==> src/rtl/ex_branch_resolve.sv <==
// Branch resolution behind the EX-stage ALU: holds the flags register and the return-address stack,
// and produces a registered PC redirect through a one-deep valid/ready output stage.
module ex_branch_resolve #(
   parameter int RAS_DEPTH = 8,
   parameter int ADDR_W    = 32
) (
   input  logic              clk,
   input  logic              reset,
   input  logic              in_valid,
   output logic              in_ready,
   input  logic [4:0]        alu_control,
   input  logic [ADDR_W-1:0] alu_result,
   input  logic [4:0]        alu_flags,
   input  logic [ADDR_W-1:0] pc_next,
   input  logic [4:0]        brfl_mask,
   input  logic              flush,
   output logic              out_valid,
   input  logic              out_ready,
   output logic              redirect,
   output logic [ADDR_W-1:0] redirect_pc,
   output logic [4:0]        flags_q,
   output logic              ras_err
);
   localparam int CW = $clog2(RAS_DEPTH + 1);
   localparam int IW = $clog2(RAS_DEPTH);

   localparam logic [4:0] OP_ADD  = 5'b00110;
   localparam logic [4:0] OP_SUB  = 5'b00111;
   localparam logic [4:0] OP_MUL  = 5'b01000;
   localparam logic [4:0] OP_DIV  = 5'b01001;
   localparam logic [4:0] OP_CMP  = 5'b01110;
   localparam logic [4:0] OP_JR   = 5'b10000;
   localparam logic [4:0] OP_JPC  = 5'b10001;
   localparam logic [4:0] OP_BRFL = 5'b10010;
   localparam logic [4:0] OP_CALL = 5'b10011;
   localparam logic [4:0] OP_RET  = 5'b10100;
   localparam logic [4:0] OP_NOP  = 5'b10101;

   logic              out_valid_q, out_valid_d;
   logic              redirect_q, redirect_d;
   logic [ADDR_W-1:0] redirect_pc_q, redirect_pc_d;
   logic [4:0]        flags_d;
   logic [CW-1:0]     cnt_q, cnt_d;
   logic              ras_err_q, ras_err_d;
   logic [ADDR_W-1:0] ras_q [RAS_DEPTH];

   logic          accept, push, ras_full, ras_empty;
   logic [IW-1:0] push_idx, top_idx;

   assign in_ready  = !reset && (!out_valid_q || out_ready);
   assign accept    = in_valid && in_ready && !flush;
   assign ras_full  = (cnt_q == CW'(RAS_DEPTH));
   assign ras_empty = (cnt_q == '0);
   assign push_idx  = IW'(cnt_q);
   assign top_idx   = IW'(cnt_q - CW'(1));

   always_comb begin
      // NOTE: every signal gets a default before any branch so no path leaves it unassigned (no latch).
      flags_d       = flags_q;
      cnt_d         = cnt_q;
      ras_err_d     = ras_err_q;
      push          = 1'b0;
      out_valid_d   = out_valid_q && !out_ready;
      redirect_d    = redirect_q;
      redirect_pc_d = redirect_pc_q;
      if (flush) begin
         out_valid_d = 1'b0;
      end else if (accept) begin
         out_valid_d   = 1'b1;
         redirect_d    = 1'b0;
         redirect_pc_d = '0;
         case (alu_control)
            OP_ADD, OP_SUB, OP_MUL, OP_DIV, OP_CMP: flags_d = alu_flags;
            OP_JR, OP_JPC: begin
               redirect_d    = 1'b1;
               redirect_pc_d = alu_result;
            end
            OP_BRFL: begin
               // Compares against the flags held before this op; flag writers land a cycle earlier.
               if (flags_q == brfl_mask) begin
                  redirect_d    = 1'b1;
                  redirect_pc_d = alu_result;
               end
            end
            OP_CALL: begin
               redirect_d    = 1'b1;
               redirect_pc_d = alu_result;
               if (ras_full) begin
                  ras_err_d = 1'b1;
               end else begin
                  push  = 1'b1;
                  cnt_d = cnt_q + CW'(1);
               end
            end
            OP_RET: begin
               if (ras_empty) begin
                  ras_err_d = 1'b1;
               end else begin
                  redirect_d    = 1'b1;
                  redirect_pc_d = ras_q[top_idx];
                  cnt_d         = cnt_q - CW'(1);
               end
            end
            OP_NOP:  ;
            default: ;
         endcase
      end
   end

   // NOTE: sequential state uses non-blocking assignments so all registers update from pre-edge values.
   always_ff @(posedge clk) begin
      if (reset) begin
         out_valid_q   <= 1'b0;
         redirect_q    <= 1'b0;
         redirect_pc_q <= '0;
         flags_q       <= '0;
         cnt_q         <= '0;
         ras_err_q     <= 1'b0;
      end else begin
         out_valid_q   <= out_valid_d;
         redirect_q    <= redirect_d;
         redirect_pc_q <= redirect_pc_d;
         flags_q       <= flags_d;
         cnt_q         <= cnt_d;
         ras_err_q     <= ras_err_d;
      end
   end

   // NOTE: stack storage is not reset; entries above cnt_q are never read, so clearing cnt_q is enough.
   always_ff @(posedge clk) begin
      if (push) ras_q[push_idx] <= pc_next;
   end

   assign out_valid   = out_valid_q;
   assign redirect    = redirect_q;
   assign redirect_pc = redirect_pc_q;
   assign ras_err     = ras_err_q;
endmodule

==> config.mk <==
export PLATFORM = ihp-sg13g2
export DESIGN_NAME = ex_branch_resolve
export DESIGN_NICKNAME = d
export VERILOG_FILES = /design/src/rtl/ex_branch_resolve.sv
export SDC_FILE = /design/constraint.sdc
export NUM_CORES = 1
export LEC_CHECK = 0
export ABC_CLOCK_PERIOD_IN_PS = 2300
export BUFFER_PORTS_ARGS = -buffer_cell sg13g2_buf_4
export CORE_ASPECT_RATIO = 1.4
export CORE_MARGIN = 20
export CORE_UTILIZATION = 51
export DETAILED_ROUTE_END_ITERATION = 12
export PLACE_DENSITY = 0.81
export SLEW_MARGIN = 20
export SYNTH_ARGS = -nofsm -noshare
export SYNTH_HDL_FRONTEND = slang
export SYNTH_SLANG_ARGS = --single-unit
==> constraint.sdc <==
create_clock -name clk -period 2.3 [get_ports clk]
set_clock_uncertainty 0.05 [all_clocks]
set_input_delay 0.46 -clock clk [delete_from_list [all_inputs] [get_ports clk]]
set_output_delay 0.46 -clock clk [all_outputs]
set_load 0.03 [all_outputs]
==> results of run 1 <==
[per-stage QoR]
stage	area [um2]	worst slack (ns)	util	hold WS (ns)	instances
after floorplan	28100	0.527	-	0.247	1502
final	31900	0.417	0.643	0.251	1673
after global routing	31900	0.352	0.643	0.242	1673
after CTS	31900	0.444	0.643	0.248	1673
after detailed placement	29900	0.123	0.602	0.241	1623
after global placement	29900	0.136	0.602	0.238	1623
[area by class of cell]
class | instances | area share
tie cells | 300 | 0.0683
multi-input cells | 754 | 0.313
clock buffers | 49 | 0.0635
repair buffers | 246 | 0.0899
inverters | 23 | 0.00393
clock inverters | 1 | 0.000341
flip-flops and latches | 300 | 0.461
[flip-flops by register name, summed over array words and instances, names as in the netlist]
signal / count
redirect: 1
redirect_pc: 32
flags_q: 5
cnt_q: 4
ras_err: 1
out_valid: 1
ras_q: 256
[per-layer routing]
| metal | share of wire | GRT usage |
|---|---|---|
| Metal4 | 0.033 | 0.000496 |
| Metal3 | 0.41 | 0.143 |
| Metal5 | 0.00027 | 0 |
| Metal2 | 0.56 | 0.259 |
[power by group]
| part | switching [W] | internal [W] |
|---|---|---|
| registers | 0.0000201 | 0.00714 |
| logic | 0.000184 | 0.000135 |
| clock network | 0.00151 | 0.00281 |
| total | 0.00171 | 0.0101 |
[cells in the mapped netlist (all sizes together), types with 11 or more instances]
| cell | instances |
|---|---|
| a21oi | 36 |
| a221oi | 18 |
| a22oi | 54 |
| and2 | 23 |
| buf | 125 |
| dfrbpq | 300 |
| inv | 23 |
| mux2 | 285 |
| mux4 | 11 |
| nand2 | 34 |
| nand2b | 38 |
| nand3 | 47 |
| nor2 | 54 |
| nor2b | 17 |
| nor3 | 26 |
| o21ai | 64 |
| or3 | 11 |
[logic make-up after synthesis]
kind of cell           after synthesis  synth area share
AO/OA/AOI/OAI                      181            0.0721
XOR/XNOR                             5           0.00280
buffers and inverters              148            0.0473
flip-flops                         300             0.567
multiplexers                       296             0.216
other                                1          0.000280
AND/OR/NAND/NOR                    272            0.0947
[final timing paths]
| kind | start | to | slack, ns | cells after the start |
|---|---|---|---|---|
| max reg2reg | cnt_q[1] | redirect_pc[31] | 0.52 | 7 |
| min | ras_err | ras_err | 0.25 | 2 |
| min reg2reg | ras_err | ras_err | 0.25 | 2 |
| max | alu_control[4] | ras_q[2][1] | 0.42 | 7 |
[worst min-delay path, cell delays in order (launching register included)]
cell and delay [ns]:
dfrbpq_1 0.18, inv_1 0.03, a21oi_1 0.05
[cells in the final DEF (no fill, tap or decap)]
| master | count |
|---|---|
| nor2_2 | 2 |
| nor3_2 | 2 |
| buf_8 | 15 |
| nand3b_1 | 6 |
| buf_16 | 40 |
| nor2b_2 | 1 |
| tiehi | 300 |
| a21o_1 | 9 |
| xor2_1 | 5 |
| inv_4 | 1 |
| buf_1 | 93 |
| or2_1 | 3 |
| o21ai_1 | 64 |
| and3_1 | 5 |
| a221oi_1 | 18 |
| mux2_1 | 285 |
| nor2_1 | 52 |
| nor2b_1 | 16 |
| mux4_1 | 11 |
| inv_1 | 23 |
| nand3_1 | 47 |
| buf_2 | 15 |
| or3_1 | 11 |
| nor4_1 | 3 |
| a22oi_1 | 54 |
| and2_1 | 23 |
| nand2b_1 | 38 |
| nor3_1 | 24 |
| nand2_1 | 34 |
| or4_1 | 1 |
| dfrbpq_1 | 300 |
| nand4_1 | 2 |
| a21oi_1 | 36 |
| nor4_2 | 2 |
| buf_4 | 132 |
==> metrics, run 1 <==
CP cell instances buf_4 -> nor2b_2 -> nand4_1 -> or2_1 -> nor3_2 -> buf_1 -> mux2_1; first-pass GRT wire length 79700 um; Initial Utilization 0.523; slowest CP cell nor3_2; IO Pins 125; post-CTS resize count 0; count of final hold-check violations 0; arrival time worst endpoint 2.02 ns; Total Nets Final 1756; WP buf/inv 2; Cell Rows 69; post-synthesis sequential area ratio 0.567; Filler Cells Inserted 2276; CP top delay family simple AND/OR/NAND/NOR gates; slowest stage delay, CP 0.47 ns; Worst EP required 2.44 ns; Setup-failing EPs final 0; Synth area leaders dfrbpq_1 57%, mux2_1 20%, buf_1 2.6%; max_slew headroom 0.770; Max Freq 531 MHz; RSZ-0062 raised after global routing false; Setup CP Type in -> reg; vias in the first global route 10618; Port Buffers 124; vias 10102; Tapcell Cnt 0; area fraction of the dominant cell type after synthesis 0.567; DRT iter0 DRCs 615; startpoint types input pin; ANT nets after route 0; routed vias/inst 6.04; Slew @ Worst Pin 0.576 ns; Area Growth Syn to Fin 23.1%; core region area 49600 um2; Metal4 WL 1730 um; Seq cells post-synth 300; WL Metal3 21400 um; Final Slew Violations 0; Worst-path clk slew 0.03 ns; DR pass1 iterations 5; Seq. cell area 14700 um2; syn avg cell area 21.5 um2; Syn. warnings 1; Hold Buf Count CTS 0; share of post-route cells with drive strength above 1 0.126; Metal2 WL 29000 um; Max VDD drop 4820 uV; TritonCTS clock tree built; Synth cell types 33; clk buf depth 3; Crit Path Max Fanout 7; Post-CTS Setup Inserts 0; Routed WL per cell 31.2 um; clock sink count 300; initial antenna violation count 0; static leakage 1330 nW; status finished, final reports clean; final WL 52200 um; multi-input logic area 9990 um2; clk root buf buf_8; Synth Flop Type dfrbpq_1; Fin Setup TNS 0 ns; Remaining Overflow, GRT 0; Post-DP HPWL 39800 um; Period minus WS final 1.88 ns; endpoint class of the critical path register; Routability Congestion 0.538; Die Y 307 um; largest net degree at the start of global routing 9; DRC 0; Antenna Cells 0; Syn Inst Count 1203; max cap viols 0; fin crit share 0.819; Yosys top cell by area dfrbpq_1; Pwr Density 370 nW/um2; die width 231 um; mapped cell area 25900 um2; Die Area 70700 um2; CTS Buf Count 47; All-Layer GR Usage 0.0974; H-tree Lvls 3; Hold Crit Class reg -> reg; Pwr Total 0.0118 W; clock latency on the worst-skew pair 0.31 ns; max-fanout violation count 0
Power figures use the tool's default switching activity.
==> run 2: changes to the inputs <==
--- a/config.mk
+++ b/config.mk
@@ -5,13 +5,13 @@
 export SDC_FILE = /design/constraint.sdc
 export NUM_CORES = 1
 export LEC_CHECK = 0
-export ABC_CLOCK_PERIOD_IN_PS = 2300
+export ABC_CLOCK_PERIOD_IN_PS = 1600
 export BUFFER_PORTS_ARGS = -buffer_cell sg13g2_buf_4
 export CORE_ASPECT_RATIO = 1.4
 export CORE_MARGIN = 20
 export CORE_UTILIZATION = 51
 export DETAILED_ROUTE_END_ITERATION = 12
-export PLACE_DENSITY = 0.81
+export PLACE_DENSITY = 0.84
 export SLEW_MARGIN = 20
 export SYNTH_ARGS = -nofsm -noshare
 export SYNTH_HDL_FRONTEND = slang
==> constraint.sdc (replaced) <==
create_clock -name clk -period 1.6 [get_ports clk]
set_clock_uncertainty 0.05 [all_clocks]
set_input_delay 0.32 -clock clk [delete_from_list [all_inputs] [get_ports clk]]
set_output_delay 0.32 -clock clk [all_outputs]
set_load 0.03 [all_outputs]
==> run 2 against run 1 <==
Die area is the same. Power grew 44%. Highest routed layer unchanged. Worst hold slack lost 0.12 ns.
==> metrics, run 2 (synthesis results as in run 1) <==
Worst-path clk slew 0.03 ns (about the same); commonest cells after routing, fill and taps aside 300 x tiehi, 298 x dfrbpq_1, 285 x mux2_1, 142 x buf_4, 71 x buf_1; initial antenna violation count 0 (unchanged); DRT iter0 DRCs 503 (-18%); first-pass GRT wire length 79500 um (-0.21%); vias in the first global route 10668 (+0.47%); CTS Buf Count 47 (unchanged); Max VDD drop 11200 uV (+130%); Final Instance Area 32900 um2 (+3.2%); clock sink count 300 (unchanged); clock latency on the worst-skew pair 0.31 ns (about the same); ANT nets after route 0 (unchanged); Routed WL per cell 31.2 um (+0.13%); Slew @ Worst Pin 0.410 ns (-0.166 ns); Pwr Density 516 nW/um2 (+39%); slowest CP cell nor2b_1; most common cell after layout, fill and taps aside tiehi; Antenna Cells 0 (unchanged); vias 10356 (+2.5%); Remaining Overflow, GRT 0 (unchanged); Final Util 0.664 (+0.0203); worst reg2reg setup slack 0.09 ns (-0.43 ns); FF-to-FF path depth 6 (-1); endpoint class of the critical path register; Post-CTS Setup Inserts 0 (unchanged); Crit Path Max Fanout 8 (+1); Metal2 WL 29200 um (+0.57%); startpoint types register; Cells on Worst Hold Path 3 (+1); Min-Delay Endpoint flags_q[0]; slowest stage delay, CP 0.38 ns (-0.09 ns); core region area 49600 um2 (unchanged); Setup crit start cnt_q[2]; clk buf depth 3 (unchanged); Hold Crit Class in -> reg; DR pass1 iterations 4 (-1); hold path startpoint alu_flags[0]; Period minus WS final 1.51 ns; Port Buffers 124 (unchanged); Fin Setup TNS 0 ns (unchanged); H-tree Lvls 3 (unchanged); Post-DP HPWL 41000 um (+3.0%); max-fanout violation count 0 (unchanged); Initial Utilization 0.523 (unchanged); Metal4 WL 2500 um (+44%); Setup-failing EPs final 0 (unchanged); static leakage 1300 nW (-2.5%); routed vias/inst 6.07 (+0.47%); DRC 0 (unchanged); IO Pins 125 (unchanged); clk root buf buf_8; arrival time worst endpoint 1.63 ns (-0.39 ns); Setup CP Type reg -> reg; max_slew headroom 0.837 (+0.0664); fin crit share 0.947; Die Y 307 um (unchanged); register name with the most flops ras_q; largest net degree at the start of global routing 9 (unchanged); RSZ-0062 raised after global routing false; Routability Congestion 0.539 (+0.13%); max cap viols 0 (unchanged); count of final hold-check violations 0 (unchanged); Hold Buf Count CTS 0 (unchanged); Die Area 70700 um2 (unchanged); final WL 53300 um (+2.2%); r2r startpoint cnt_q[2]; Area Growth Syn to Fin 26.9%; Tapcell Cnt 0 (unchanged); Total Nets Final 1790 (+1.9%); All-Layer GR Usage 0.0975 (+0.000122); share of post-route cells with drive strength above 1 0.159 (+0.0338); die width 231 um (unchanged); TritonCTS clock tree built; Cell Rows 69 (unchanged); Worst EP required 1.72 ns (-0.72 ns); reg2reg end redirect_pc[11]; Final Slew Violations 0 (unchanged); Max Freq 660 MHz; status finished, final reports clean; max reg flops 256 (unchanged); WL Metal3 21600 um (+0.64%); CP cell instances buf_2 -> nor2b_1 -> a22oi_1 -> nor2_1 -> nor3_2 -> o21ai_1; Area after DPL 30800 um2 (+3.2%)
-- run 2: area by class of cell --
class / instances / area [um2]
timing repair buffer: 280 / 3840
sequential: 300 / 14700
multi-input combinational: 754 / 10000
clock inverter: 1 / 10.9
tie: 300 / 2180
fill: 2201 / 16700
clock buffer: 49 / 2030
inverter: 23 / 125
-- run 2: critical path: cells and delay by family (launching register included) --
kind	cells	cell delay (ns)
AND/OR/NAND/NOR	3	0.61
flip-flops	1	0.25
AO/OA/AOI/OAI	2	0.25
buffers and inverters	1	0.20
-- run 2: report_power, final --
part,total (W),internal (W),switching (W)
Combinational,0.000470,0.000201,0.000269
Sequential,0.0103,0.0103,0.0000296
Clock,0.00620,0.00404,0.00216
-- run 2: worst max path at each step --
| stage | end | slack, ns | cells past startpoint |
|---|---|---|---|
| 2_1_floorplan | ras_q[1][0] | -0.03 | 7 |
| 3_3_place_gp | ras_q[3][0] | -0.03 | 7 |
| 3_5_place_dp | ras_q[5][10] | -0.06 | 9 |
| 4_1_cts | redirect_pc[11] | 0.03 | 9 |
| 5_1_grt | redirect_pc[11] | 0.009 | 6 |
| 6_report | redirect_pc[11] | 0.09 | 6 |
-- run 2: through the flow --
step | cells | hold WS [ns] | setup slack [ns] | total power, W
after global placement | 1656 | 0.245 | -0.0315 | 0.0108
after CTS | 1707 | 0.105 | 0.0313 | 0.0170
after detailed placement | 1657 | 0.257 | -0.0566 | 0.0108
after global routing | 1707 | 0.101 | 0.00885 | 0.0173
final | 1707 | 0.133 | 0.0852 | 0.0170
after floorplan | 1502 | 0.247 | -0.0331 | 0.0106
-- run 2: routing by layer --
layer   track usage  part of all wire  vias to the layer above
Metal1            -                 -                     5223
Metal2        0.259              0.55                     4757
Metal3        0.141              0.40                      370
Metal4      0.00415             0.047                        6
Metal5            0            0.0013                        -
-- run 2: what timing repair did --
item | 4_1_cts | 5_1_grt
pin swaps | 0 | 1
resized for setup | 1 | 9
hold endpoints to repair | 0 | 0
endpoints found under the setup margin | 4 | 10
==> run 3: changes to the inputs <==
==> config.mk (replaced) <==
export PLATFORM = ihp-sg13g2
export DESIGN_NAME = ex_branch_resolve
export DESIGN_NICKNAME = d
export VERILOG_FILES = /design/src/rtl/ex_branch_resolve.sv
export SDC_FILE = /design/constraint.sdc
export NUM_CORES = 1
export LEC_CHECK = 0
export ABC_CLOCK_PERIOD_IN_PS = 1800
export BUFFER_PORTS_ARGS = -buffer_cell sg13g2_buf_4
export CORE_ASPECT_RATIO = 1.4
export CORE_MARGIN = 20
export CORE_UTILIZATION = 51
export DETAILED_ROUTE_END_ITERATION = 12
export PLACE_DENSITY = 0.81
export REMOVE_ABC_BUFFERS = 1
export SLEW_MARGIN = 5
export SYNTH_ARGS = -nofsm -noshare
export SYNTH_HDL_FRONTEND = slang
export SYNTH_SLANG_ARGS = --single-unit
==> constraint.sdc (replaced) <==
create_clock -name clk -period 1.8 [get_ports clk]
set_clock_uncertainty 0.05 [all_clocks]
set_input_delay 0.36 -clock clk [delete_from_list [all_inputs] [get_ports clk]]
set_output_delay 0.36 -clock clk [all_outputs]
set_load 0.03 [all_outputs]
==> run 3 against run 2 <==
Register-to-register slack improved by 0.06 ns. Power decreased by 11%. Fmax down 8.3%. Core utilization down 1.5 points. Wire length shrank 8.4%. Sequential cell count did not move. Non-clock buffer count fell by 23. Design area shrank 2.3%. Highest routed layer is now Metal4.
==> metrics, run 3 (synthesis results as in run 1) <==
clk buf depth 3 (unchanged); DRT iter0 DRCs 514 (+2.2%); static leakage 1310 nW (+1.2%); core region area 49600 um2 (unchanged); Post-CTS Setup Inserts 0 (unchanged); endpoint class of the critical path register; share of post-route cells with drive strength above 1 0.140 (-0.0198); ANT nets after route 0 (unchanged); clock sink count 300 (unchanged); CP top delay family simple AND/OR/NAND/NOR gates; Area Growth Syn to Fin 24.0%; max reg flops 256 (unchanged); Routability Congestion 0.540 (+0.20%); RSZ-0062 raised after global routing false; Remaining Overflow, GRT 0 (unchanged); Combinational Power Share 0.027 (about the same); IO Pins 125 (unchanged); Post-DP HPWL 37400 um (-8.9%); count of final hold-check violations 0 (unchanged); sequential share of power 0.607 (about the same); routed vias/inst 5.80 (-4.4%); clock network power share 0.366 (about the same); Max VDD drop 5160 uV (-54%); commonest cells after routing, fill and taps aside 300 x dfrbpq_1, 300 x tiehi, 285 x mux2_1, 140 x buf_4, 79 x buf_1; first-pass GRT wire length 75100 um (-5.5%); Cell Rows 69 (unchanged); status finished, final reports clean; TritonCTS clock tree built; initial antenna violation count 0 (unchanged); Final Slew Violations 0 (unchanged); post-CTS resize count 0 (-1); Initial Utilization 0.523 (unchanged); Hold Crit Class in -> reg; DRC 0 (unchanged); vias 9770 (-5.7%); sw frac 0.145 (-0.000354); Slew @ Worst Pin 0.392 ns (-0.0181 ns); CP most frequent cell buf_1; r2r startpoint cnt_q[0]; Worst EP required 1.94 ns (+0.22 ns); Die Y 307 um (unchanged); Die Area 70700 um2 (unchanged); final WL 48800 um (-8.4%); slowest stage delay, CP 0.38 ns (about the same); Setup crit start cnt_q[0]; vias in the first global route 10459 (-2.0%); Fin Setup TNS 0 ns (unchanged); startpoint types register; max-fanout violation count 0 (unchanged); Net Sw Power 0.00218 W (-11%); Period minus WS final 1.65 ns (+0.138 ns); Max Freq 605 MHz (-8.3%); worst slack, placed 0.0594 ns (+0.116 ns); arrival time worst endpoint 1.79 ns (+0.16 ns); CTS Buf Count 47 (unchanged); CP cell instances nor4_1 -> nor3_1 -> nand3_1 -> buf_1 -> buf_1 -> o21ai_1; Setup-failing EPs final 0 (unchanged); All-Layer GR Usage 0.0912 (-0.00628); internal power 0.0129 W (-11%); DR pass1 iterations 4 (unchanged); setup ws final 0.148 ns (+0.0625 ns); WP buf/inv 2 (+1); Tapcell Cnt 0 (unchanged); Antenna Cells 0 (unchanged); clk root buf buf_8; Port Buffers 124 (unchanged); Worst-path clk slew 0.03 ns (about the same); Total Nets Final 1767 (-1.3%); max cap viols 0 (unchanged); largest net degree at the start of global routing 9 (unchanged); max_slew headroom 0.844 (+0.00723); fin crit share 0.918 (-0.0288); clock latency on the worst-skew pair 0.32 ns (about the same); slowest CP cell nor4_1; H-tree Lvls 3 (unchanged); Pwr Total 0.0151 W (-11%); Routed WL per cell 29.0 um (-7.2%); Pwr Density 469 nW/um2 (-9.1%); register name with the most flops ras_q; die width 231 um (unchanged); hold path startpoint alu_result[27]; Crit Path Max Fanout 8 (unchanged); Hold Buf Count CTS 0 (unchanged); Final Util 0.648 (-0.0154); Setup CP Type reg -> reg
run 3: cell types whose count changed in the layout (fill, tap and decap cells not counted), sizes merged:
cell	before	now
buf	329	306
run 3: layer usage:
metal   vias to the layer above  global-route usage  wire length [um]
Metal1                     5176                   -                 -
Metal4                        0             0.00174              1340
Metal5                        -                   0                 0
Metal3                      202               0.143             21500
Metal2                     4392               0.230             26000
run 3: tightest hold or removal path: cells and delay by family:
family          cells  cell delay [ns]
compound gates      1             0.05
buf+inv             2             0.09
run 3: power by group through the flow:
stage	Combinational, W	Sequential, W	Clock, W
floorplan	0.000164	0.00923	0
finish	0.000402	0.00915	0.00551
global placement	0.000383	0.00922	0
global route	0.000448	0.00915	0.00576
CTS	0.000392	0.00915	0.00554
detailed placement	0.000390	0.00923	0
run 3: final cells by class:
cell class	instances	area, um2
Fill cell	2303	17400
Sequential cell	300	14700
Multi-Input combinational cell	754	9990
Timing Repair Buffer	257	3110
Tie cell	300	2180
Clock buffer	49	2030
Inverter	23	125
Clock inverter	1	10.9
run 3: worst paths after layout:
kind	to	slack [ns]	cells past startpoint
setup / recovery	redirect_pc[28]	0.15	6
hold / removal	redirect_pc[27]	0.17	3
setup reg to reg	redirect_pc[28]	0.15	6
hold reg to reg	ras_err	0.25	2
run 3: metrics by stage:
stage | hold WS, ns | instances | instance area [um2]
CTS | 0.130 | 1684 | 32100
finish | 0.171 | 1684 | 32100
global placement | 0.232 | 1634 | 30100
floorplan | 0.247 | 1377 | 27000
detailed placement | 0.248 | 1634 | 30100
global route | 0.120 | 1684 | 32100
